===== config.mk =====
export PLATFORM = ihp-sg13g2
export DESIGN_NAME = mem_arbiter
export DESIGN_NICKNAME = d
export VERILOG_FILES = /design/src/rtl/mem_arbiter.sv
export SDC_FILE = /design/constraint.sdc
export NUM_CORES = 1
export LEC_CHECK = 0
export BUFFER_PORTS_ARGS = -buffer_cell sg13g2_buf_4
export CORE_MARGIN = 20
export CORE_UTILIZATION = 30
export CTS_CLUSTER_SIZE = 5
export DETAILED_ROUTE_END_ITERATION = 8
export SETUP_SLACK_MARGIN = 0.4
export SLEW_MARGIN = 25
export SYNTH_ARGS = -nofsm -noshare
export SYNTH_HDL_FRONTEND = slang
export SYNTH_SLANG_ARGS = --single-unit

===== constraint.sdc =====
create_clock -name clk -period 1.4 [get_ports clk]
set_input_delay 0.14 -clock clk [delete_from_list [all_inputs] [get_ports clk]]
set_output_delay 0.14 -clock clk [all_outputs]
set_load 0.03 [all_outputs]

===== src/rtl/mem_arbiter.sv =====
// mem_arbiter: round-robin arbiter that shares one memory request port
// between SLAVE_PORTS requesters. Every granted read pushes the requester
// index into an in-order tag FIFO, and memory read responses are steered
// back to the requester at the FIFO head.
// Optional feature macro: MEM_ARBITER_STATS_EN adds saturating per-requester
// grant counters on the grant_count port.
module mem_arbiter #(
  parameter int SLAVE_PORTS     = 2,
  parameter int ADDR_WIDTH      = 32,
  parameter int DATA_WIDTH      = 32,
  parameter int MASK_WIDTH      = DATA_WIDTH / 8,
  parameter int MAX_OUTSTANDING = 4
) (
  input  logic                                    clk,
  input  logic                                    rst,
  // requester side: requests in
  input  logic [SLAVE_PORTS-1:0]                  slave_req_valid,
  output logic [SLAVE_PORTS-1:0]                  slave_req_ready,
  input  logic [SLAVE_PORTS-1:0]                  slave_req_read_enable,
  input  logic [SLAVE_PORTS-1:0][MASK_WIDTH-1:0]  slave_req_write_enable,
  input  logic [SLAVE_PORTS-1:0][ADDR_WIDTH-1:0]  slave_req_addr,
  input  logic [SLAVE_PORTS-1:0][DATA_WIDTH-1:0]  slave_req_data,
  // requester side: read responses out
  output logic [SLAVE_PORTS-1:0]                  slave_resp_valid,
  input  logic [SLAVE_PORTS-1:0]                  slave_resp_ready,
  output logic [SLAVE_PORTS-1:0][DATA_WIDTH-1:0]  slave_resp_data,
  // memory side: arbitrated request out
  output logic                                    mem_req_valid,
  input  logic                                    mem_req_ready,
  output logic                                    mem_req_read_enable,
  output logic [MASK_WIDTH-1:0]                   mem_req_write_enable,
  output logic [ADDR_WIDTH-1:0]                   mem_req_addr,
  output logic [DATA_WIDTH-1:0]                   mem_req_data,
  // memory side: in-order read responses in
  input  logic                                    mem_resp_valid,
  output logic                                    mem_resp_ready,
  input  logic [DATA_WIDTH-1:0]                   mem_resp_data
`ifdef MEM_ARBITER_STATS_EN
  ,
  output logic [SLAVE_PORTS-1:0][31:0]            grant_count
`endif
);

  localparam int IDX_W = (SLAVE_PORTS > 1) ? $clog2(SLAVE_PORTS) : 1;
  localparam int PTR_W = (MAX_OUTSTANDING > 1) ? $clog2(MAX_OUTSTANDING) : 1;
  localparam int CNT_W = $clog2(MAX_OUTSTANDING + 1);

  logic [IDX_W-1:0]       rr_ptr;      // round-robin priority: first index scanned
  logic                   load_en;
  logic [SLAVE_PORTS-1:0] eligible;
  logic                   grant_valid;
  logic [IDX_W-1:0]       grant_idx;

  logic [IDX_W-1:0]       tag_mem [MAX_OUTSTANDING];
  logic [PTR_W-1:0]       wr_ptr;
  logic [PTR_W-1:0]       rd_ptr;
  logic [CNT_W-1:0]       tag_count;
  logic                   tag_empty;
  logic                   tag_full;
  logic [IDX_W-1:0]       head;
  logic                   push;
  logic                   pop;

  // FIFO depth need not be a power of two, so pointers wrap explicitly.
  function automatic logic [PTR_W-1:0] ptr_inc(input logic [PTR_W-1:0] p);
    return (p == PTR_W'(MAX_OUTSTANDING - 1)) ? '0 : p + 1'b1;
  endfunction

  assign load_en   = !mem_req_valid || mem_req_ready;
  assign tag_empty = (tag_count == '0);
  // Full is judged on the start-of-cycle count; a same-cycle pop frees nothing.
  assign tag_full  = (tag_count == CNT_W'(MAX_OUTSTANDING));
  assign head      = tag_mem[rd_ptr];

  // Requester eligibility: output register free, and a tag slot for reads.
  always_comb begin
    for (int i = 0; i < SLAVE_PORTS; i++) begin
      eligible[i] = slave_req_valid[i] && load_en &&
                    (!slave_req_read_enable[i] || !tag_full);
    end
  end

  // Round-robin pick: descending scan so the lowest offset from rr_ptr wins.
  // NOTE: every always_comb output gets a default first so no path leaves it unassigned and infers a latch.
  always_comb begin
    grant_valid = 1'b0;
    grant_idx   = '0;
    for (int k = SLAVE_PORTS - 1; k >= 0; k--) begin
      if (eligible[(int'(rr_ptr) + k) % SLAVE_PORTS]) begin
        grant_valid = 1'b1;
        grant_idx   = IDX_W'((int'(rr_ptr) + k) % SLAVE_PORTS);
      end
    end
  end

  // Only the granted requester sees ready, in the grant cycle itself.
  always_comb begin
    slave_req_ready = '0;
    if (grant_valid) slave_req_ready[grant_idx] = 1'b1;
  end

  assign push = grant_valid && slave_req_read_enable[grant_idx];
  assign pop  = mem_resp_valid && mem_resp_ready;

  // Request valid: set on grant, dropped once memory takes it with nothing new.
  // NOTE: sequential state uses non-blocking assignments so every flop samples pre-edge values.
  always_ff @(posedge clk) begin
    if (rst) begin
      mem_req_valid <= 1'b0;
    end else if (grant_valid) begin
      mem_req_valid <= 1'b1;
    end else if (mem_req_ready) begin
      mem_req_valid <= 1'b0;
    end
  end

  // Request payload register: captures the winner's fields one cycle after grant.
  always_ff @(posedge clk) begin
    if (grant_valid) begin
      mem_req_read_enable  <= slave_req_read_enable[grant_idx];
      mem_req_write_enable <= slave_req_write_enable[grant_idx];
      mem_req_addr         <= slave_req_addr[grant_idx];
      mem_req_data         <= slave_req_data[grant_idx];
    end
  end

  // Priority advances past the winner; it holds when nobody is granted.
  always_ff @(posedge clk) begin
    if (rst) begin
      rr_ptr <= '0;
    end else if (grant_valid) begin
      rr_ptr <= (grant_idx == IDX_W'(SLAVE_PORTS - 1)) ? '0 : grant_idx + 1'b1;
    end
  end

  // Tag FIFO control: pointers and occupancy; push and pop may coincide.
  always_ff @(posedge clk) begin
    if (rst) begin
      wr_ptr    <= '0;
      rd_ptr    <= '0;
      tag_count <= '0;
    end else begin
      if (push) wr_ptr <= ptr_inc(wr_ptr);
      if (pop)  rd_ptr <= ptr_inc(rd_ptr);
      case ({push, pop})
        2'b10:   tag_count <= tag_count + 1'b1;
        2'b01:   tag_count <= tag_count - 1'b1;
        default: tag_count <= tag_count;
      endcase
    end
  end

  // Tag storage: write the granted index of each read.
  // NOTE: the storage array is not reset; clearing the pointers and count empties the FIFO.
  always_ff @(posedge clk) begin
    if (push) tag_mem[wr_ptr] <= grant_idx;
  end

  // Response steering: only the head requester sees valid; data is broadcast.
  always_comb begin
    slave_resp_valid = '0;
    for (int i = 0; i < SLAVE_PORTS; i++) slave_resp_data[i] = mem_resp_data;
    if (!tag_empty) slave_resp_valid[head] = mem_resp_valid;
  end

  // With no tag outstanding a stray response is held off rather than dropped.
  assign mem_resp_ready = !tag_empty && slave_resp_ready[head];

`ifdef MEM_ARBITER_STATS_EN
  // Per-requester grant counters, saturating at all-ones.
  always_ff @(posedge clk) begin
    if (rst) begin
      grant_count <= '0;
    end else if (grant_valid && (grant_count[grant_idx] != 32'hFFFF_FFFF)) begin
      grant_count[grant_idx] <= grant_count[grant_idx] + 32'd1;
    end
  end
`endif

endmodule

==> impl_metrics.csv, run 1 <==
group,metric,value,unit
logic_synthesis,synth_area_leaders,"dfrbpq_1 50%, mux2_1 30%, buf_1 6.0%",
placement,globalplace.congestion,0.600,
job,drv_cap,0,
critical_path,critPathArrivalTime,1280,ps
timing,hold_violations,0,
placement,port_buffers,220,
drt,via_per_inst,4.92,
finish,finalNonFillerCells,682,
drt,wl_metal4,241,um
finish,layout_common_cells,"224 x buf_4, 136 x mux2_1, 84 x tiehi, 80 x dfrbpq_1, 30 x buf_1",
critical_path,cp-startpoint,"tag_count[1]",
power,power,8.11,mW
timing,setup_violations,3,
logic_synthesis,ys_types,28,
floorplan,start_util,0.313,
critical_path,crit_path_start_kind,"register",
global_routing,antenna_found_initial,0,
global_routing,grt_pass1_vias,3804,
logic_synthesis,synth_top_area_share,0.504,
logic_synthesis,synth_comb_area_leader,"multiplexers",
critical_path,crit-reg2reg-launch,"tag_count[1]",
floorplan,die_y,205,um
status,violations,"fanout limit, setup timing",
power,p_int,6.43,mW
drt,drtPass1Iterations,4,
timing,fin_tns_setup,-50.4,ps
logic_synthesis,synth_ff_type,"dfrbpq_1",
power,switching_share,0.207,
floorplan,die_area,0.0420,mm^2
drt,route.detailed.drc,0,
clocking,cts_tree,"done",
floorplan,coreArea,0.0261,mm^2
logic_synthesis,synth.yosys.seq_area_share,0.504,
global_routing,grtUsageTotal,0.0639,
floorplan,fp-row-count,42,
finish,diodes,0,
clocking,cts_max_level,4,
finish,area_growth,58.3,%
critical_path,cp-end-kind,"output pin",
timing,finalCritPeriodShare,1.02,
drt,topRoutingLayerUsed,"Metal4",
power,pwr-share-clk,0.315,
drt,metal2Wirelength,10.9,mm
global_routing,overflow,0,
logic_synthesis,syn_avg_cell_area,22.1,um^2
timing,worst_slew_pin_slew,232,ps
logic_synthesis,synth_cells,369,
critical_path,critPathMaxFanout,4,
global_routing,grt_pass1_wl,29.4,mm
power,power_frac_seq,0.466,
logic_synthesis,synth_area,0.00817,mm^2
finish,post-route-util,0.495,
hold_path,hp-start,"mem_req_ready",
logic_synthesis,yosys.area_share.simple,0.0464,
timing,fin_skew,4.72,ps
floorplan,die_w,205,um
finish,multi_input_area,0.00320,mm^2
clocking,path_clk_slew,30,ps
placement,dp_hpwl,16.7,mm
timing,drv_fanout,1,
clocking,cts_made_buffers,17,
finish,layout-drive-gt1-share,0.430,
floorplan,pin_count,317,
power,combPwrFrac,0.219,
critical_path,cp_common_cell,"nor2_2",
timing,rsz0062_at_grt,"true",
placement,place_ws,-35.1,ps
drt,totalWireLength,20.0,mm
drt,ant_nets,0,
timing,finalMaxSlewViolations,0,
power,pwr_density_cell,627,mW/mm^2
status,status,"finished, violations left",
global_routing,grt_max_degree,17,
placement,dpl_cell_area,0.0114,mm^2
critical_path,slowest_delay,190,ps
drt,wl_per_cell,29.4,um
timing,fmax,0.702,GHz
clocking,clk_path_buf_depth,2,
critical_path,crit_type,"register to output pin",
drt,dr_wl_metal3,8.89,mm
logic_synthesis,synthMuxAreaShare,0.316,
hold_path,holdCritPathClass,"input pin to register",
logic_synthesis,synth_compound_area_frac,0.0135,
logic_synthesis,yosys_warnings,1,
power,p_leak,952,nW
finish,fillers,1457,
floorplan,tapCellCount,0,
placement,place_inst,619,
logic_synthesis,synthXorXnorAreaFrac,0.00888,
finish,layout_commonest_cell,"buf_4",
timing,whs,88.0,ps
finish,regArea,0.00412,mm^2
logic_synthesis,synth_area_leader_cell,"dfrbpq_1",
critical_path,crit_chain,"nor2_2 -> nand3_1 -> a22oi_1 -> nor2_2 -> buf_2 -> and2_2 -> buf_8",
clocking,cts.sink_count,84,
timing,slew_headroom,0.907,
critical_path,worst_ep_required_time,1260,ps
power,p_sw,1.68,mW
clocking,clk_latency,300,ps
finish,fin_area,0.0129,mm^2
timing,fin_crit,1420,ps
drt,initialDrtViolationCount,200,
finish,finalNetCount,847,
critical_path,cpMaxStageDelayCell,"dfrbpq_2",
power,ir_worst_vdd,0.00779,V
timing,setup_ws,-24.2,ps
logic_synthesis,synth_seq_cells,84,
drt,vias,3353,
clocking,root_buffer,"buf_8",
-- area by class of cell --
cell class	instances	share of cell area
Timing Repair Buffer	281	0.321
Clock buffer	20	0.0596
Inverter	1	0.00140
Multi-Input combinational cell	200	0.247
Clock inverter	12	0.00505
Sequential cell	84	0.319
Tie cell	84	0.0471
-- metal layers --
layer,up-vias,global-route usage
Metal1,1825,-
Metal3,55,0.103
Metal2,1473,0.157
Metal4,0,0.00169
Metal5,-,0
-- timing repair --
item | CTS | global route
setup buffers | 23 | 7
resized for setup | 52 | 19
hold buffers | 1 | 0
setup endpoints to repair | 87 | 88
pin swaps | 8 | 12
endpoints found under the hold margin | 1 | 0
-- synthesized netlist by cell type, types with 3 or more instances --
library cell	instances
a21oi_1	4
and2_1	3
buf_1	68
buf_16	7
buf_2	7
dfrbpq_1	84
mux2_1	137
mux2_2	3
nand2_1	5
nand2b_1	5
nand3_1	7
nand4_1	3
nor2_1	10
nor2b_1	5
o21ai_1	4
xor2_1	3
-- worst paths after layout --
| path | end | slack (ps) | cells after the start |
|---|---|---|---|
| worst max-delay path | slave_req_ready[0] | -20 | 7 |
| worst min register to register | tag_mem[3] | 290 | 2 |
| worst max register to register | mem_req_addr[2] | -20 | 12 |
| worst min-delay path | mem_req_valid | 90 | 3 |
-- critical path: cells and delay by family, from the launching register on --
| kind | cells | cell delay, ps |
|---|---|---|
| flops | 1 | 190 |
| compound gates | 1 | 190 |
| simple gates | 4 | 420 |
| buf+inv | 2 | 190 |
-- logic make-up after synthesis --
group                     Yosys count
AOI/OAI and AO/OA                  11
xor gates and xnor gates            5
buffers and inverters              84
DFF                                84
muxes                             141
other                               1
and+or+nand+nor                    43
-- registers in the layout, indices dropped and copies added, names as in the netlist, named ones only --
register,flops
mem_req_addr,32
mem_req_data,32
mem_req_write_enable,4
tag_mem,4
tag_count,3
rd_ptr,2
wr_ptr,2
mem_req_read_enable,1
mem_req_valid,1
rr_ptr,1
-- power by group through the flow --
stage	logic, mW	registers [mW]	clock network [mW]
5_1_grt	1.89	3.81	2.73
6_report	1.77	3.78	2.55
2_1_floorplan	0.762	4.05	0
3_3_place_gp	1.58	3.81	0
3_5_place_dp	1.60	3.82	0
4_1_cts	1.75	3.79	2.62
No activity file was read; power rests on OpenSTA's default activity.
==> run 2, diff against run 1 <==
--- a/config.mk
+++ b/config.mk
@@ -10,6 +10,7 @@
 export CORE_UTILIZATION = 30
 export CTS_CLUSTER_SIZE = 5
 export DETAILED_ROUTE_END_ITERATION = 8
+export PLACE_DENSITY = 0.62
 export SETUP_SLACK_MARGIN = 0.4
 export SLEW_MARGIN = 25
 export SYNTH_ARGS = -nofsm -noshare
==> run 2 against run 1 <==
  * Global-route usage is 0.058 points lower
  * Total power rose by 0.13%
  * Setup slack better by 66 ps
  * Via count is 2.3% lower
  * The flow finishes with violations (fanout limit)
==> impl_metrics.csv, run 2 (synthesis results as in run 1) <==
group,metric,value,unit
status,status,"finished, violations left",
critical_path,slowest_delay,190,ps
timing,hold_violations,0,
global_routing,antenna_found_initial,0,
timing,worst_slew_pin_slew,190,ps
power,ir_worst_vdd,0.00654,V
critical_path,crit_path_start_kind,"register",
timing,fin_skew,14.3,ps
timing,slew_headroom,0.924,
finish,fillers,1445,
critical_path,crit_type,"register to output pin",
timing,finalCritPeriodShare,0.970,
drt,metal2Wirelength,10.9,mm
timing,setup_ws,42.0,ps
finish,reg_top3,"mem_req_addr x32, mem_req_data x32",
critical_path,crit_buf_inv,3,
critical_path,r2r_cells,10,
placement,globalplace.congestion,0.606,
clocking,cts_tree,"done",
clocking,path_clk_slew,30,ps
critical_path,cp.depth,8,
drt,ant_nets,0,
finish,layout_common_cells,"221 x buf_4, 136 x mux2_1, 84 x tiehi, 78 x dfrbpq_1, 29 x buf_1",
finish,multi_input_area,0.00320,mm^2
clocking,cts_made_buffers,17,
global_routing,overflow,0,
drt,dr_wl_metal3,8.86,mm
floorplan,fp-row-count,42,
floorplan,coreArea,0.0261,mm^2
placement,dp_hpwl,16.6,mm
status,violations,"fanout limit",
timing,fin_crit,1360,ps
critical_path,critPathArrivalTime,1220,ps
drt,via_per_inst,4.77,
drt,totalWireLength,19.9,mm
drt,initialDrtViolationCount,91,
global_routing,grt_pass1_vias,3834,
critical_path,cp-end-kind,"output pin",
timing,rsz0062_at_grt,"true",
power,power,8.12,mW
placement,port_buffers,220,
drt,wl_metal4,100,um
floorplan,pin_count,317,
critical_path,worst_ep_required_time,1260,ps
floorplan,tapCellCount,0,
finish,layout_commonest_cell,"buf_4",
timing,finalMaxSlewViolations,0,
clocking,clk_path_buf_depth,2,
finish,finalNetCount,855,
power,pwr_density_cell,618,mW/mm^2
finish,regArea,0.00413,mm^2
clocking,cts_max_level,4,
hold_path,holdCritPathClass,"input pin to register",
drt,route.detailed.drc,0,
clocking,clk_latency,300,ps
critical_path,critPathCapture,"slave_req_ready[0]",
global_routing,grt_pass1_wl,29.1,mm
placement,place_ws,31.0,ps
critical_path,timing.rr.end,"mem_req_data[0]",
job,drv_cap,0,
drt,wl_per_cell,29.0,um
clocking,cts.sink_count,84,
finish,area_growth,60.8,%
timing,fmax,0.736,GHz
global_routing,grtUsageTotal,0.0633,
critical_path,crit-reg2reg-launch,"tag_count[1]",
clocking,root_buffer,"buf_8",
drt,vias,3277,
critical_path,cp_common_cell,"buf_8",
finish,layout-drive-gt1-share,0.440,
critical_path,critPathMaxFanout,4,
power,p_leak,947,nW
placement,dpl_cell_area,0.0116,mm^2
timing,setup_violations,0,
timing,drv_fanout,1,
floorplan,die_w,205,um
critical_path,cpMaxStageDelayCell,"dfrbpq_2",
floorplan,die_area,0.0420,mm^2
critical_path,cp-startpoint,"tag_count[1]",
critical_path,ff2ff_setup_slack,50,ps
critical_path,crit_chain,"nor2_2 -> nand3_1 -> nand2b_2 -> nand4_1 -> buf_4 -> buf_8 -> and2_2 -> buf_8",
floorplan,die_y,205,um
finish,diodes,0,
floorplan,start_util,0.313,
critical_path,crit_family,"simple AND/OR/NAND/NOR gates",
drt,drtPass1Iterations,4,
global_routing,grt_max_degree,17,
finish,fin_area,0.0131,mm^2
==> run 2: cell types whose count changed in the layout (fill, tap and decap cells not counted), moves of 2 or more <==
| cell | change |
|---|---|
| dfrbpq_1 | -2 |
| dfrbpq_2 | +2 |
| buf_4 | -3 |
| buf_8 | +9 |
==> run 2: layout make-up <==
class                      count  share of cell area
clock buffer                  17              0.0570
clock inverter                12             0.00497
inverter                       1            0.000828
multi-input combinational    200               0.244
sequential                    84               0.314
tie                           84              0.0464
timing repair buffer         289               0.333
==> run 2: worst min-delay path, delay by kind of cell <==
family / cells / cell delay [ps]
AND/OR/NAND/NOR: 1 / 90
buffers and inverters: 1 / 70
AO/OA/AOI/OAI: 1 / 70
==> run 2: how the worst min path moves through the flow <==
stage                                  start          endpoint  slack [ps]  cells past startpoint
final                          mem_req_ready     mem_req_valid         110                      3
after global routing      slave_req_data[31]  mem_req_data[31]          80                      3
after CTS                      mem_req_ready     mem_req_valid          90                      3
after detailed placement          tag_mem[3]        tag_mem[3]         280                      2
after global placement            tag_mem[3]        tag_mem[3]         270                      2
after floorplan                   tag_mem[2]        tag_mem[2]         260                      2
==> run 2: report_power, final <==
| part | internal (mW) | total [mW] | switching [mW] |
|---|---|---|---|
| clock network | 1.74 | 2.52 | 0.788 |
| registers | 3.65 | 3.78 | 0.131 |
| logic | 1.06 | 1.81 | 0.750 |
| total | 6.45 | 8.12 | 1.67 |
==> run 2: metal layers <==
layer | up-vias | track usage | part of all wire
Metal5 | - | 0 | 0
Metal4 | 0 | 0.000632 | 0.0050
Metal3 | 30 | 0.102 | 0.45
Metal2 | 1407 | 0.157 | 0.55
Metal1 | 1840 | - | -
==> run 2: what timing repair did <==
action	4_1_cts	5_1_grt
pin swaps	12	5
setup endpoints to repair	87	89
setup buffers	29	3
endpoints found under the hold margin	4	0
gates resized for setup	43	16
hold buffers	1	0
==> run 2: per-stage QoR <==
stage | cells | hold slack, ps | utilization | setup TNS [ps]
final | 687 | 110 | 0.503 | 0
after global routing | 687 | 79.3 | 0.503 | -2310
after CTS | 684 | 88.8 | 0.497 | 0
after detailed placement | 625 | 280 | 0.442 | 0
after global placement | 625 | 272 | 0.442 | 0
after floorplan | 452 | 262 | - | 0
==> run 3, diff against run 2 <==
--- a/config.mk
+++ b/config.mk
@@ -7,10 +7,10 @@
 export LEC_CHECK = 0
 export BUFFER_PORTS_ARGS = -buffer_cell sg13g2_buf_4
 export CORE_MARGIN = 20
-export CORE_UTILIZATION = 30
+export CORE_UTILIZATION = 45
 export CTS_CLUSTER_SIZE = 5
 export DETAILED_ROUTE_END_ITERATION = 8
-export PLACE_DENSITY = 0.62
+export PLACE_DENSITY = 0.86
 export SETUP_SLACK_MARGIN = 0.4
 export SLEW_MARGIN = 25
 export SYNTH_ARGS = -nofsm -noshare
==> run 3 against run 2 <==
  * The flow finishes with violations (fanout limit, setup timing)
  * Total power is 13% lower
  * Non-clock buffer count is 14 lower
  * Critical path depth stayed put
  * Clock-buffer cell count is 3 higher
  * Maximum frequency is 7.0% lower
  * Sequential cell count stayed put
  * Critical path type unchanged
  * Largest cell class is now registers
  * Highest routed layer unchanged
==> impl_metrics.csv, run 3 (synthesis results as in run 1) <==
group,metric,value,unit
clocking,clk_path_buf_depth,2,
drt,initialDrtViolationCount,140,
drt,ant_nets,0,
timing,slew_headroom,0.910,
critical_path,worst_ep_required_time,1260,ps
timing,rsz0062_at_grt,"true",
floorplan,fp-row-count,34,
timing,fin_crit,1460,ps
timing,worst_slew_pin_slew,226,ps
critical_path,crit_family,"simple AND/OR/NAND/NOR gates",
drt,wl_per_cell,29.1,um
global_routing,grt_util_metal3,0.133,
critical_path,crit_chain,"nor2_2 -> nand3_1 -> nand2b_2 -> nand4_1 -> buf_2 -> buf_8 -> and2_2 -> buf_8",
drt,drtPass1Iterations,4,
hold_path,hp-start,"mem_req_ready",
floorplan,start_util,0.473,
placement,port_buffers,220,
finish,layout_common_cells,"224 x buf_4, 136 x mux2_1, 84 x tiehi, 79 x dfrbpq_1",
finish,finalNetCount,841,
critical_path,critPathMaxFanout,4,
finish,layout_commonest_cell,"buf_4",
timing,drv_fanout,1,
global_routing,use_metal2,0.218,
placement,globalplace.congestion,0.614,
critical_path,cp-end-kind,"output pin",
drt,via_per_inst,4.96,
clocking,cts_made_buffers,17,
critical_path,crit_buf_inv,3,
critical_path,critPathArrivalTime,1320,ps
critical_path,crit_path_start_kind,"register",
critical_path,crit-reg2reg-launch,"tag_count[0]",
clocking,cts_max_level,4,
critical_path,cpMaxStageDelayCell,"dfrbpq_2",
floorplan,die_area,0.0305,mm^2
timing,fin_skew,3.78,ps
clocking,path_clk_slew,40,ps
drt,totalWireLength,19.7,mm
placement,place_ws,-16.2,ps
finish,layout-drive-gt1-share,0.438,
global_routing,grt_pass1_wl,28.9,mm
job,drv_cap,0,
status,violations,"fanout limit, setup timing",
critical_path,slowest_delay,190,ps
timing,setup_violations,10,
power,ir_worst_vdd,0.00555,V
power,power,7.08,mW
global_routing,overflow,0,
clocking,root_buffer,"buf_4",
drt,route.detailed.drc,0,
timing,hold_violations,0,
hold_path,holdCritPathClass,"input pin to register",
floorplan,coreArea,0.0173,mm^2
global_routing,grtUsageTotal,0.0865,
timing,fmax,0.685,GHz
power,p_leak,433,nW
clocking,clk_latency,330,ps
placement,dp_hpwl,16.2,mm
clocking,cts.sink_count,84,
clocking,cts_tree,"done",
global_routing,antenna_found_initial,0,
finish,diodes,0,
critical_path,cp_common_cell,"buf_8",
global_routing,gr-usage-metal4,0.00619,
critical_path,cp-startpoint,"tag_count[0]",
global_routing,grt-busiest-layer,"Metal2",
timing,setup_ws,-59.4,ps
status,status,"finished, violations left",
global_routing,grt_pass1_vias,3852,
floorplan,tapCellCount,0,
global_routing,grt_max_degree,17,
power,pwr_density_cell,571,mW/mm^2
finish,fillers,727,
finish,reg_top3,"mem_req_addr x32, mem_req_data x32",
finish,area_growth,51.6,%
drt,vias,3355,
floorplan,die_w,175,um
floorplan,die_y,175,um
timing,finalCritPeriodShare,1.04,
timing,finalMaxSlewViolations,0,
floorplan,pin_count,317,
critical_path,crit_type,"register to output pin",
critical_path,ff2ff_setup_slack,-20,ps
-- run 3: cell types whose count changed in the layout (fill, tap and decap cells not counted), moves of 3 or more --
cell    previous run  this run
buf_16            24         4
buf_8             22        25
buf_1             29        25
buf_2              9        16
buf_4            221       224
-- run 3: final cells by class --
cell class              instances  area [um^2]  share of cell area
clock inverters                12         65.3             0.00527
flip-flops and latches         84         4120               0.333
multi-input cells             200         3210               0.259
clock buffers                  20          414              0.0334
repair buffers                275         3950               0.319
tie cells                      84          610              0.0492
inverters                       1         10.9            0.000879
-- run 3: final timing paths --
| path | end | depth (start not counted) |
|---|---|---|
| setup reg to reg | mem_req_data[8] | 10 |
| setup / recovery | slave_req_ready[0] | 8 |
| hold / removal | mem_req_valid | 3 |
| hold reg to reg | tag_mem[2] | 2 |
-- run 3: power by group --
group / switching (mW) / internal [mW]
Clock: 0.654 / 0.911
Combinational: 0.741 / 0.995
Sequential: 0.134 / 3.64
-- run 3: tightest hold or removal path: cells and delay by family --
kind,cells,cell delay (ps)
AND/OR/NAND/NOR,1,90
buffers and inverters,1,70
AO/OA/AOI/OAI,1,60
-- run 3: metal layers --
metal	routed length [um]	part of all wire	up-vias
Metal5	0	0	-
Metal4	465	0.024	0
Metal3	8490	0.43	76
Metal2	10700	0.54	1471
Metal1	-	-	1808
-- run 3: what timing repair did --
item,4_1_cts,5_1_grt
resized for setup,43,19
setup endpoints to repair,87,88
hold endpoints to repair,6,0
setup buffers,17,8
hold buffers,1,0
pin swaps,11,10
-- run 3: per-stage QoR --
stage | utilization | setup TNS [ps] | std cells | area [um^2] | hold slack, ps
final | 0.717 | -189 | 676 | 12400 | 67.1
after global routing | 0.717 | -784 | 676 | 12400 | 49.0
after CTS | 0.710 | -50.0 | 668 | 12300 | 43.4
after detailed placement | 0.657 | -86.7 | 618 | 11300 | 280
after global placement | 0.656 | 0 | 617 | 11300 | 270
after floorplan | - | 0 | 452 | 8830 | 262
